===== src/rtl/stream_mux_rr.sv =====
// stream_mux_rr: N_CH-input round-robin stream mux into one registered output, tagged with source channel.
// Latency: 1 cycle from input accept to o_valid/o_data; one word per cycle sustained.
// Backpressure: o_ready low with o_valid high holds the output and drops all i_ready (o_ready -> i_ready is combinational).
//
// Ports:
//   clk, rst          clock and synchronous active-high reset
//   i_valid/i_ready   per-channel handshake, bit k is channel k; i_ready is one-hot or zero
//   i_data            packed channel data, channel k at [k*W +: W]
//   o_valid/o_ready   output handshake
//   o_data, o_ch      registered output word and its source channel
//   i_force, i_sel    only with STREAM_MUX_FORCE_SEL_EN: grant i_sel alone, bypassing round-robin
module stream_mux_rr #(
    parameter int N_CH = 4,
    parameter int W    = 8,
    localparam int CW  = $clog2(N_CH)
) (
    input  logic              clk,
    input  logic              rst,
    input  logic [N_CH-1:0]   i_valid,
    input  logic [N_CH*W-1:0] i_data,
    output logic [N_CH-1:0]   i_ready,
    output logic              o_valid,
    output logic [W-1:0]      o_data,
    output logic [CW-1:0]     o_ch,
    input  logic              o_ready
`ifdef STREAM_MUX_FORCE_SEL_EN
    ,
    input  logic              i_force,
    input  logic [CW-1:0]     i_sel
`endif
);

    logic [CW-1:0] ptr;        // highest-priority channel for the next grant
    logic          load;       // output register may take a new word this cycle
    logic          gnt_vld;
    logic [CW-1:0] gnt_idx;
    logic [CW:0]   cand;       // one extra bit so ptr+i can be wrapped without overflow
    logic [W-1:0]  gnt_dat;
    logic [CW-1:0] ptr_nxt;
    logic          xfer;

    assign load = !o_valid || o_ready;

    // Scan from ptr upward with wrap; first valid channel wins.
    always_comb begin
        gnt_vld = 1'b0;
        gnt_idx = '0;
        cand    = '0;
        for (int i = 0; i < N_CH; i++) begin
            cand = {1'b0, ptr} + (CW+1)'(i);
            if (cand >= (CW+1)'(N_CH)) begin
                cand = cand - (CW+1)'(N_CH);
            end
            if (!gnt_vld && i_valid[cand[CW-1:0]]) begin
                gnt_vld = 1'b1;
                gnt_idx = cand[CW-1:0];
            end
        end
`ifdef STREAM_MUX_FORCE_SEL_EN
        // Forced selection replaces the scan entirely; an idle or
        // out-of-range selection means no grant at all.
        if (i_force) begin
            gnt_vld = 1'b0;
            gnt_idx = '0;
            if ({1'b0, i_sel} < (CW+1)'(N_CH)) begin
                if (i_valid[i_sel]) begin
                    gnt_vld = 1'b1;
                    gnt_idx = i_sel;
                end
            end
        end
`endif
    end

    // Ready goes only to the granted channel, so it never depends on
    // other channels' valid once the grant is settled.
    always_comb begin
        i_ready = '0;
        if (!rst && load && gnt_vld) begin
            i_ready[gnt_idx] = 1'b1;
        end
    end

    always_comb begin
        gnt_dat = '0;
        for (int k = 0; k < N_CH; k++) begin
            if (gnt_idx == CW'(k)) begin
                gnt_dat = i_data[k*W +: W];
            end
        end
    end

    assign ptr_nxt = (gnt_idx == CW'(N_CH-1)) ? '0 : gnt_idx + CW'(1);
    assign xfer    = !rst && load && gnt_vld;

    always_ff @(posedge clk) begin
        if (rst) begin
            o_valid <= 1'b0;
            o_data  <= '0;
            o_ch    <= '0;
            ptr     <= '0;
        end else if (xfer) begin
            // Covers both an empty register and drain-and-reload on one edge.
            o_valid <= 1'b1;
            o_data  <= gnt_dat;
            o_ch    <= gnt_idx;
            ptr     <= ptr_nxt;
        end else if (o_ready) begin
            // Drained with nothing to replace it; data/ch keep last value.
            o_valid <= 1'b0;
        end
    end

endmodule


===== config.mk =====
export PLATFORM = ihp-sg13g2
export DESIGN_NAME = stream_mux_rr
export DESIGN_NICKNAME = d
export VERILOG_FILES = /design/src/rtl/stream_mux_rr.sv
export SDC_FILE = /design/constraint.sdc
export NUM_CORES = 1
export LEC_CHECK = 0
export BUFFER_PORTS_ARGS = -buffer_cell sg13g2_buf_2
export CAP_MARGIN = 20
export CORE_AREA = 18 18 81 84
export CTS_CLUSTER_SIZE = 5
export DETAILED_ROUTE_END_ITERATION = 6
export DIE_AREA = 0 0 99 102
export PLACE_DENSITY = 0.76
export SYNTH_ARGS = -nofsm -noshare
export SYNTH_HDL_FRONTEND = slang
export SYNTH_SLANG_ARGS = --single-unit

===== constraint.sdc =====
create_clock -name clk -period 1.6 [get_ports clk]
set_input_delay 0.32 -clock clk [delete_from_list [all_inputs] [get_ports clk]]
set_output_delay 0.32 -clock clk [all_outputs]
set_load 0.02 [all_outputs]

==> results of run 1 <==
[through the flow]
stage               util (%)  setup WS (ps)
floorplan                  -            201
global placement        56.8           73.6
detailed placement      56.8           62.5
CTS                     57.6           60.4
global route            58.0           3.31
finish                  58.0            117
[power groups by stage]
stage	clock, W	combinational [W]	sequential (W)
floorplan	0	0.000174	0.000528
global placement	0	0.000267	0.000510
detailed placement	0	0.000272	0.000512
CTS	0.000111	0.000273	0.000502
global route	0.000127	0.000295	0.000505
finish	0.000109	0.000273	0.000503
[synth_stat cells]
cell type  count
dfrbpq_1      13
nor2b_1       13
mux2_1         8
mux4_1         8
inv_1          6
nor3_1         6
nor2_1         5
nand2b_1       4
a21oi_1        3
and2_1         3
buf_8          3
nand2_1        3
a221oi_1       2
a22oi_1        2
nand2_2        2
nor4_1         2
and4_1         1
buf_1          1
buf_2          1
nand4_1        1
nor2_2         1
nor2b_2        1
o21ai_1        1
or2_1          1
or3_1          1
or4_2          1
tiehi          1
[how the worst min path moves through the flow]
stage | end | slack, ps | startpoint
after detailed placement | o_ch[1] | 310 | o_ch[1]
after global routing | o_ch[1] | 340 | o_ch[1]
after floorplan | o_ch[0] | 340 | o_ch[0]
final | o_ch[1] | 320 | o_ch[1]
after global placement | o_ch[1] | 290 | o_ch[1]
after CTS | o_ch[1] | 330 | o_ch[1]
[critical path, cell delays in order, from the launching register on]
cell	delay [ps]
dfrbpq_2	250
buf_1	120
nand2_2	50
a221oi_1	180
nor2_2	130
nor3_1	130
buf_2	130
[metal layers]
metal,vias to the layer above,wire length (um),share of wire (%)
Metal1,486,-,-
Metal3,20,1460,36
Metal2,364,2480,61
Metal5,-,0,0
Metal4,0,99,2.4
[state kept, by name, summed over array words and instances, names as in the netlist]
signal / flops
o_ch: 2
o_data: 8
o_valid: 1
ptr: 2
[cells by family after synthesis]
kind of cell | after synthesis
buffers and inverters | 11
DFF | 13
other | 1
muxes | 16
and+or+nand+nor | 45
AOI/OAI and AO/OA | 8
[what timing repair did]
item,CTS,global route
gates resized for setup,0,4
endpoints found under the setup margin,0,4
hold endpoints to repair,0,0
[area by class of cell]
type | instances | area, um2 | share of cell area [%]
Multi-Input combinational cell | 69 | 969 | 41.7
Sequential cell | 13 | 639 | 27.5
Timing Repair Buffer | 62 | 557 | 24.0
Tie cell | 13 | 94.3 | 4.06
Inverter | 6 | 32.7 | 1.41
Clock buffer | 3 | 27.2 | 1.17
Clock inverter | 1 | 5.44 | 0.234
==> results.txt, run 1 <==
----------------------------------------------------
[Power and ir drop]
  Clock share of power ... 12.3%
  PD cells ... 380 mW/mm2
  LEAKAGE ... 117 nW
  Fraction of power spent switching nets ... 22.6%
  Pwr Total ... slightly below 0.0009 W
  Peak supply drop ... 3200 uV
  Sw Pwr ... 0.000200 W
  Power Internal ... 0.000684 W
  Share of power burned in combinational logic ... 30.9%
  Sequential share of power ... a little under three fifths

[STA]
  RSZ-0062 raised after global routing ... false
  Transition time at the pin with the least slew margin ... 187 ps
  Max Transition Viols Final ... 0
  Number of hold violations in the final report ... 0
  Final period utilization ... 92.7%
  Clock skew ... 12.3 ps
  Post-Route Hold Slack ... 320 ps
  Max transition margin ... approximately 93%
  Timing-limited maximum frequency ... 0.674 GHz
  Final period demand of the worst path ... about 1500 ps
  Count of endpoints failing setup in the final report ... 0
  Setup TNS ... 0 ps
  Max-fanout violation count ... 0

[Global route]
  Number of antenna violations at the first check in global routing ... 0
  Overflow after GRT ... 0
  GR Util Metal3 ... 7.17%
  Metal2 track demand over resource ... 16.4%
  Pin count of the biggest net entering global routing ... 9
  All-layer global routing usage ... 5.64%
  First-pass GRT wire length ... 6150 um
  Metal4 usage ... 0%
  Layer with the highest usage ... Metal2
  Number of global-route vias before repair ... approximately 900

[Layout]
  Cell Count, Final, Fillers Out ... 167
  Area delta synth->final ... 34.7%
  N_diodes ... 0
  Number of nets in the finished design ... 207
  Share of cells above drive strength 1 ... between 40% and 50%
  Most frequent cells in the layout ... 58 x buf_2, 13 x tiehi, 12 x nor2b_1, 12 x dfrbpq_1
  Post-route design area ... between 0.002 and 0.0025 mm2
  Filler Cell Count ... 232
  Most common cell after layout, fill and taps aside ... buf_2

[Route]
  Post-route DRC violation count ... 0
  Routed WL per cell ... 24.2 um
  Number of vias per cell ... ~5.2
  DRT Wirelength ... 4050 um
  Detailed Routing Iterations Pass 1 ... 4
  Count of routing violations after the opening detailed-route iteration ... 31
  Number of routed nets with antenna violations ... 0
  Number of vias in the routed layout ... 870

[Clocking]
  Clock buffers created by TritonCTS ... 3
  Clock Path Buffers ... 2
  Post-CTS setup buffers ... 0
  Sink count of the clock tree ... 13
  Root Buffer ... buf_2
  Clk pin slew, worst setup/hold paths ... 80 ps
  Clock latency of the later-clocked register in the worst-skew pair ... between 150 and 200 ps
  Quantity of hold-fixing buffers added after cts ... 0
  CTS tree ... done
  Level count of the clock H-tree ... 1

[Floorplanning]
  X dimension of the die ... 99 um
  Chip height ... roughly 100 um
  N_taps ... 0
  Area of the die ... 0.0101 mm2
  Initial Util ... ~43%
  Row count ... 17
  Top-Level Pins ... 54
  Core area ... about 0.0040 mm2

[Yosys]
  Area contributors post-synth ... dfrbpq_1 37%, mux4_1 18%, mux2_1 8.4%
  Avg Synthesized Cell Area ... 18.4 um2
  Fraction of synthesized cell area in xor and xnor cells ... 0%
  Netlist cell types ... 27
  Synthesized-area fraction occupied by and/or/nand/nor cells ... roughly 25%
  Number of storage elements in the synthesis netlist ... 13
  Yosys warnings ... 1
  Cell count after synthesis ... 94
  Top cell type's share of synthesized area ... a little under two fifths
  Main combinational cell family by area after synthesis ... multiplexers
  Post-synthesis instance area ... 0.00173 mm2
  Cell type contributing the most total cell area after synthesis ... dfrbpq_1
  Sequential fraction of the synthesis area ... between 30% and 40%
  Area fraction in compound gates after synthesis ... about 5.0%
  Multiplexer fraction of the synthesized cell area ... 26.1%

[Critical path]
  Reg-to-reg endpoint ... o_data[0]
  CP Launch Point ... ptr[1]
  Nature of the critical path endpoint ... output port
  Critical Path Fanout Max ... 7
  Data arrival, critical path ... ~1200 ps
  Reg2reg start ... ptr[1]
  Register-to-Register Setup Slack ... 290 ps
  FF-to-FF path depth ... 7
  Critical path data required time ... 1280 ps
  Critical path capture point ... i_ready[0]
  Worst Path Class, Setup ... register to output port
  Startpoint Class ... register

[Min path]
  Worst hold path stage count ... 2
  Class of the worst hold path ... register to register

[Place]
  Gp weighted congestion ... ~0.56
  Buffers on Ports ... 53
  Placed Instances ... 163
  DPL Wire Length ... 3500 um
  Area after DPL ... between 0.002 and 0.0025 mm2

[Outcome]
  Status ... finished, final reports clean

[Job]
  Max cap viols ... 0

----------------------------------------------------
Power figures use the tool's default switching activity.
==> inputs of run 2 (changes only) <==
--- a/config.mk
+++ b/config.mk
@@ -7,10 +7,11 @@
 export LEC_CHECK = 0
 export BUFFER_PORTS_ARGS = -buffer_cell sg13g2_buf_2
 export CAP_MARGIN = 20
-export CORE_AREA = 18 18 81 84
+export CORE_AREA = 25 25 88 91
+export CTS_BUF_LIST = sg13g2_buf_16
 export CTS_CLUSTER_SIZE = 5
 export DETAILED_ROUTE_END_ITERATION = 6
-export DIE_AREA = 0 0 99 102
+export DIE_AREA = 0 0 113 116
 export PLACE_DENSITY = 0.76
 export SYNTH_ARGS = -nofsm -noshare
 export SYNTH_HDL_FRONTEND = slang
==> run 2 against run 1 <==
  * Cell count unchanged
  * Register-to-register slack better by 20 ps
  * Via count is 5.3% higher
  * Setup slack got worse by 16 ps
  * Critical path type is now input port to output port
  * First-iteration DRC count rose to 2.9 times the previous value
  * Design area up 4.7%
==> results.txt, run 2 (synthesis gave the netlist of run 1 again) <==
----------------------------------------------------
[Min path]
  Class of the worst hold path ... register to register

[Outcome]
  Status ... finished, final reports clean

[Route]
  Count of routing violations after the opening detailed-route iteration ... 89
  Post-route DRC violation count ... 0
  Routed WL per cell ... 27.8 um
  Number of routed nets with antenna violations ... 0
  Number of vias per cell ... 5.49
  Detailed Routing Iterations Pass 1 ... 4
  Length of routed Metal3 wiring ... between 1500 and 2000 um
  Number of vias in the routed layout ... 916
  DRT Wirelength ... 4640 um
  DR WL Metal4 ... approximately 83 um
  Wire length on Metal2 ... 2840 um

[Floorplanning]
  Area of the die ... 0.0131 mm2
  Row count ... 17
  X dimension of the die ... 113 um
  Core area ... 0.00401 mm2
  N_taps ... 0
  Chip height ... between 100 and 150 um
  Top-Level Pins ... 54
  Initial Util ... a little over two fifths

[Power and ir drop]
  PD cells ... between 400 and 500 mW/mm2
  LEAKAGE ... 115 nW
  Peak supply drop ... 2780 uV

[Clocking]
  Clock Path Buffers ... 2
  Post-CTS setup buffers ... 0
  Quantity of hold-fixing buffers added after cts ... 0
  Clock latency of the later-clocked register in the worst-skew pair ... approximately 120 ps
  CTS-repair resized insts ... 0
  Root Buffer ... buf_16
  Level count of the clock H-tree ... 1
  Clock buffers created by TritonCTS ... 3
  Sink count of the clock tree ... 13
  Clk pin slew, worst setup/hold paths ... 20 ps
  CTS tree ... done

[Critical path]
  Worst Path Class, Setup ... input port to output port
  Reg-to-reg endpoint ... o_data[4]
  Register-to-Register Setup Slack ... between 300 and 400 ps
  Critical Path Fanout Max ... 6
  FF-to-FF path depth ... 7
  Nature of the critical path endpoint ... output port
  Reg2reg start ... ptr[0]
  Data arrival, critical path ... 1180 ps
  Startpoint Class ... input port
  CP Launch Point ... i_valid[1]
  Critical path data required time ... 1280 ps
  Critical path capture point ... i_ready[3]

[STA]
  Timing-limited maximum frequency ... 0.667 GHz
  Final period demand of the worst path ... 1500 ps
  RSZ-0062 raised after global routing ... false
  Number of hold violations in the final report ... 0
  Setup TNS ... 0 ps
  Max transition margin ... roughly 91%
  Final period utilization ... 93.7%
  Post-Route Hold Slack ... 301 ps
  Max Transition Viols Final ... 0
  Clock skew ... 1.13 ps
  Transition time at the pin with the least slew margin ... 232 ps
  Count of endpoints failing setup in the final report ... 0
  Max-fanout violation count ... 0
  Post-route setup slack ... ~100 ps

[Place]
  Gp weighted congestion ... 0.567
  Area after DPL ... 0.00229 mm2
  Buffers on Ports ... 53
  DP Worst Slack ... 110 ps
  DPL Wire Length ... 4010 um

[Global route]
  Number of antenna violations at the first check in global routing ... 0
  Number of global-route vias before repair ... between 900 and 1000
  All-layer global routing usage ... under 10%
  First-pass GRT wire length ... 6780 um
  Overflow after GRT ... 0
  Pin count of the biggest net entering global routing ... 9

[Layout]
  Most frequent cells in the layout ... 55 x buf_2, 13 x nor2b_1, 13 x dfrbpq_1, 13 x tiehi
  Number of flip-flops in the largest register ... 8
  Share of cells above drive strength 1 ... between 30% and 40%
  N_diodes ... 0
  Register containing the most flip-flops in the final layout ... o_data
  Biggest regs ... o_data: 8 flops, o_ch: 2 flops, ptr: 2 flops
  Final standard cell utilization of the core ... roughly three fifths
  Most common cell after layout, fill and taps aside ... buf_2
  Filler Cell Count ... 217
  Post-route design area ... between 0.002 and 0.0025 mm2
  Number of nets in the finished design ... 207
  Area delta synth->final ... 41.0%

[Job]
  Max cap viols ... 0

----------------------------------------------------
## run 2: worst min path at each step
stage,start,endpoint,slack [ps],cells past startpoint
final,o_ch[0],o_ch[0],300,2
after global routing,o_ch[0],o_ch[0],330,2
after CTS,o_ch[0],o_ch[0],310,2
after detailed placement,o_ch[0],o_ch[0],300,2
after global placement,o_ch[1],o_ch[1],290,2
after floorplan,o_ch[0],o_ch[0],340,2
## run 2: cell type report
| cell class | count | area (um2) | area share (%) |
|---|---|---|---|
| Tie cell | 13 | 94.3 | 3.88 |
| Clock buffer | 3 | 136 | 5.59 |
| Timing Repair Buffer | 62 | 566 | 23.3 |
| Inverter | 6 | 32.7 | 1.34 |
| Sequential cell | 13 | 637 | 26.2 |
| Clock inverter | 1 | 5.44 | 0.224 |
| Multi-Input combinational cell | 69 | 962 | 39.5 |
## run 2: power breakdown
part           internal [W]  switching, W
Combinational      0.000158      0.000121
Sequential         0.000493     0.0000156
Clock              0.000275     0.0000947
## run 2: critical path, stage by stage
cell and delay [ps]:
buf_2 80, or2_1 110, nor3_1 70, nor3_1 220, nand2_1 160, nor2_1 90, buf_2 120
## run 2: routing by layer
layer	vias to the layer above	GRT usage, %	share of wire [%]
Metal1	492	-	-
Metal2	399	14.0	61
Metal3	25	6.61	37
Metal4	0	0	1.8
Metal5	-	0	0
## run 2: metrics by stage
step	std cells	power (W)
finish	167	0.00116
global route	167	0.00120
CTS	167	0.00116
detailed placement	163	0.000791
global placement	163	0.000782
floorplan	106	0.000702
==> inputs of run 3 (changes only) <==
--- a/config.mk
+++ b/config.mk
@@ -6,13 +6,14 @@
 export NUM_CORES = 1
 export LEC_CHECK = 0
 export BUFFER_PORTS_ARGS = -buffer_cell sg13g2_buf_2
-export CAP_MARGIN = 20
+export CAP_MARGIN = 10
 export CORE_AREA = 25 25 88 91
 export CTS_BUF_LIST = sg13g2_buf_16
 export CTS_CLUSTER_SIZE = 5
 export DETAILED_ROUTE_END_ITERATION = 6
 export DIE_AREA = 0 0 113 116
 export PLACE_DENSITY = 0.76
+export RECOVER_POWER = 50
 export SYNTH_ARGS = -nofsm -noshare
 export SYNTH_HDL_FRONTEND = slang
 export SYNTH_SLANG_ARGS = --single-unit
==> run 3 against run 2 <==
  * Combinational power fell by 3%
  * Sequential power barely moved
  * Routed wire length fell by 0.28%
  * Cell count did not move
  * First-iteration DRC count did not move
  * Via count fell by 0.11%
  * Hold slack improved by 2.7 ps
  * Largest cell class unchanged
  * Highest routed layer unchanged
==> results.txt, run 3 (synthesis gave the netlist of run 1 again) <==
----------------------------------------------------
[STA]
  Max Transition Viols Final ... 0
  Setup TNS ... 0 ps
  Count of endpoints failing setup in the final report ... 0
  Max transition margin ... 90.8%
  Final period demand of the worst path ... 1490 ps
  Post-route setup slack ... 106 ps
  Timing-limited maximum frequency ... about 0.67 GHz
  Transition time at the pin with the least slew margin ... roughly 230 ps
  Final period utilization ... 93.3%
  Clock skew ... between 1.5 and 2 ps
  RSZ-0062 raised after global routing ... false
  Number of hold violations in the final report ... 0
  Max-fanout violation count ... 0

[Place]
  DP Worst Slack ... 110 ps
  Placed Instances ... between 150 and 200
  DPL Wire Length ... 4010 um
  Buffers on Ports ... 53
  Gp weighted congestion ... 0.567

[Layout]
  Filler Cell Count ... 226
  Biggest regs ... o_data: 8 flops, o_ch: 2 flops, ptr: 2 flops
  N_diodes ... 0
  Number of flip-flops in the largest register ... 8
  Share of cells above drive strength 1 ... a little under a third
  Most common cell after layout, fill and taps aside ... buf_2
  Most frequent cells in the layout ... 44 x buf_2, 17 x buf_1, 13 x nor2b_1, 13 x dfrbpq_1, 13 x tiehi
  Cell Count, Final, Fillers Out ... 167
  Register containing the most flip-flops in the final layout ... o_data
  Number of nets in the finished design ... 207
  Area delta synth->final ... 39.9%

[Floorplanning]
  Top-Level Pins ... 54
  Row count ... 17
  X dimension of the die ... ~110 um
  Core area ... between 0.004 and 0.005 mm2
  Chip height ... ~120 um
  Initial Util ... 43.0%
  Area of the die ... 0.0131 mm2
  N_taps ... 0

[Clocking]
  Post-CTS setup buffers ... 0
  Level count of the clock H-tree ... 1
  Clock latency of the later-clocked register in the worst-skew pair ... 120 ps
  CTS tree ... done
  CTS-repair resized insts ... 0
  Quantity of hold-fixing buffers added after cts ... 0
  Root Buffer ... buf_16
  Sink count of the clock tree ... 13
  Clk pin slew, worst setup/hold paths ... 20 ps
  Clock Path Buffers ... 2
  Clock buffers created by TritonCTS ... 3

[Global route]
  Metal2 track demand over resource ... between 10% and 20%
  Overflow after GRT ... 0
  All-layer global routing usage ... roughly 5.0%
  Pin count of the biggest net entering global routing ... 9
  Layer with the highest usage ... Metal2
  Number of antenna violations at the first check in global routing ... 0
  Metal4 usage ... 0%
  First-pass GRT wire length ... 6780 um
  Number of global-route vias before repair ... 918
  GR Util Metal3 ... 6.61%

[Critical path]
  Critical Path Fanout Max ... 6
  Crit-path max cell delay ... 220 ps
  Nature of the critical path endpoint ... output port
  Cells traversed along the worst timing path ... buf_2 -> or2_1 -> nor3_1 -> nor3_1 -> nand2_1 -> nor2_1 -> buf_2
  Worst-path cell with the longest stage delay ... nor3_1
  Startpoint Class ... input port
  FF-to-FF path depth ... 7
  Critical path data required time ... 1280 ps
  Worst Path Class, Setup ... input port to output port
  Data arrival, critical path ... 1170 ps

[Job]
  Max cap viols ... 0

[Route]
  Number of vias in the routed layout ... roughly 920
  Routed WL per cell ... 27.7 um
  Post-route DRC violation count ... 0
  Count of routing violations after the opening detailed-route iteration ... 89
  Number of vias per cell ... approximately 5.5
  Number of routed nets with antenna violations ... 0
  DRT Wirelength ... 4620 um
  Detailed Routing Iterations Pass 1 ... 4

[Power and ir drop]
  Peak supply drop ... 2780 uV
  PD cells ... 477 mW/mm2
  LEAKAGE ... roughly 110 nW

[Min path]
  Class of the worst hold path ... register to register
  Worst hold path stage count ... 2

[Outcome]
  Status ... finished, final reports clean

----------------------------------------------------
[run 3: final timing paths]
kind,start,endpoint,slack (ps)
max,i_valid[1],i_ready[3],110
min,o_ch[0],o_ch[0],300
max reg2reg,ptr[0],o_data[4],300
min reg2reg,o_ch[0],o_ch[0],300
[run 3: power breakdown]
| group | internal [W] | switching, W |
|---|---|---|
| registers | 0.000493 | 0.0000152 |
| logic | 0.000151 | 0.000121 |
| clock network | 0.000275 | 0.0000969 |
| total | 0.000919 | 0.000233 |
[run 3: metal layers]
metal / share of wire [%] / wire (um)
Metal2: 61 / 2830
Metal4: 2.3 / 107
Metal5: 0 / 0
Metal3: 36 / 1690
[run 3: cell type report]
cell class,instances,area [um2],share of cell area (%)
clock buffer,3,136,5.64
inverter,6,32.7,1.35
sequential,13,637,26.4
clock inverter,1,5.44,0.226
multi-input combinational,69,962,39.8
tie,13,94.3,3.91
timing repair buffer,62,546,22.6
[run 3: per-stage QoR]
step | total power, W | hold WS, ps | util, % | area, um2
6_report | 0.00115 | 304 | 60.2 | 2410
5_1_grt | 0.00119 | 332 | 60.2 | 2410
2_1_floorplan | 0.000702 | 336 | - | 1810
3_3_place_gp | 0.000782 | 286 | 57.1 | 2290
4_1_cts | 0.00116 | 307 | 60.7 | 2430
3_5_place_dp | 0.000791 | 298 | 57.1 | 2290
[run 3: worst max-delay path, delay by kind of cell]
kind	cells	cell delay, ps
buffers and inverters	2	200
AND/OR/NAND/NOR	5	650
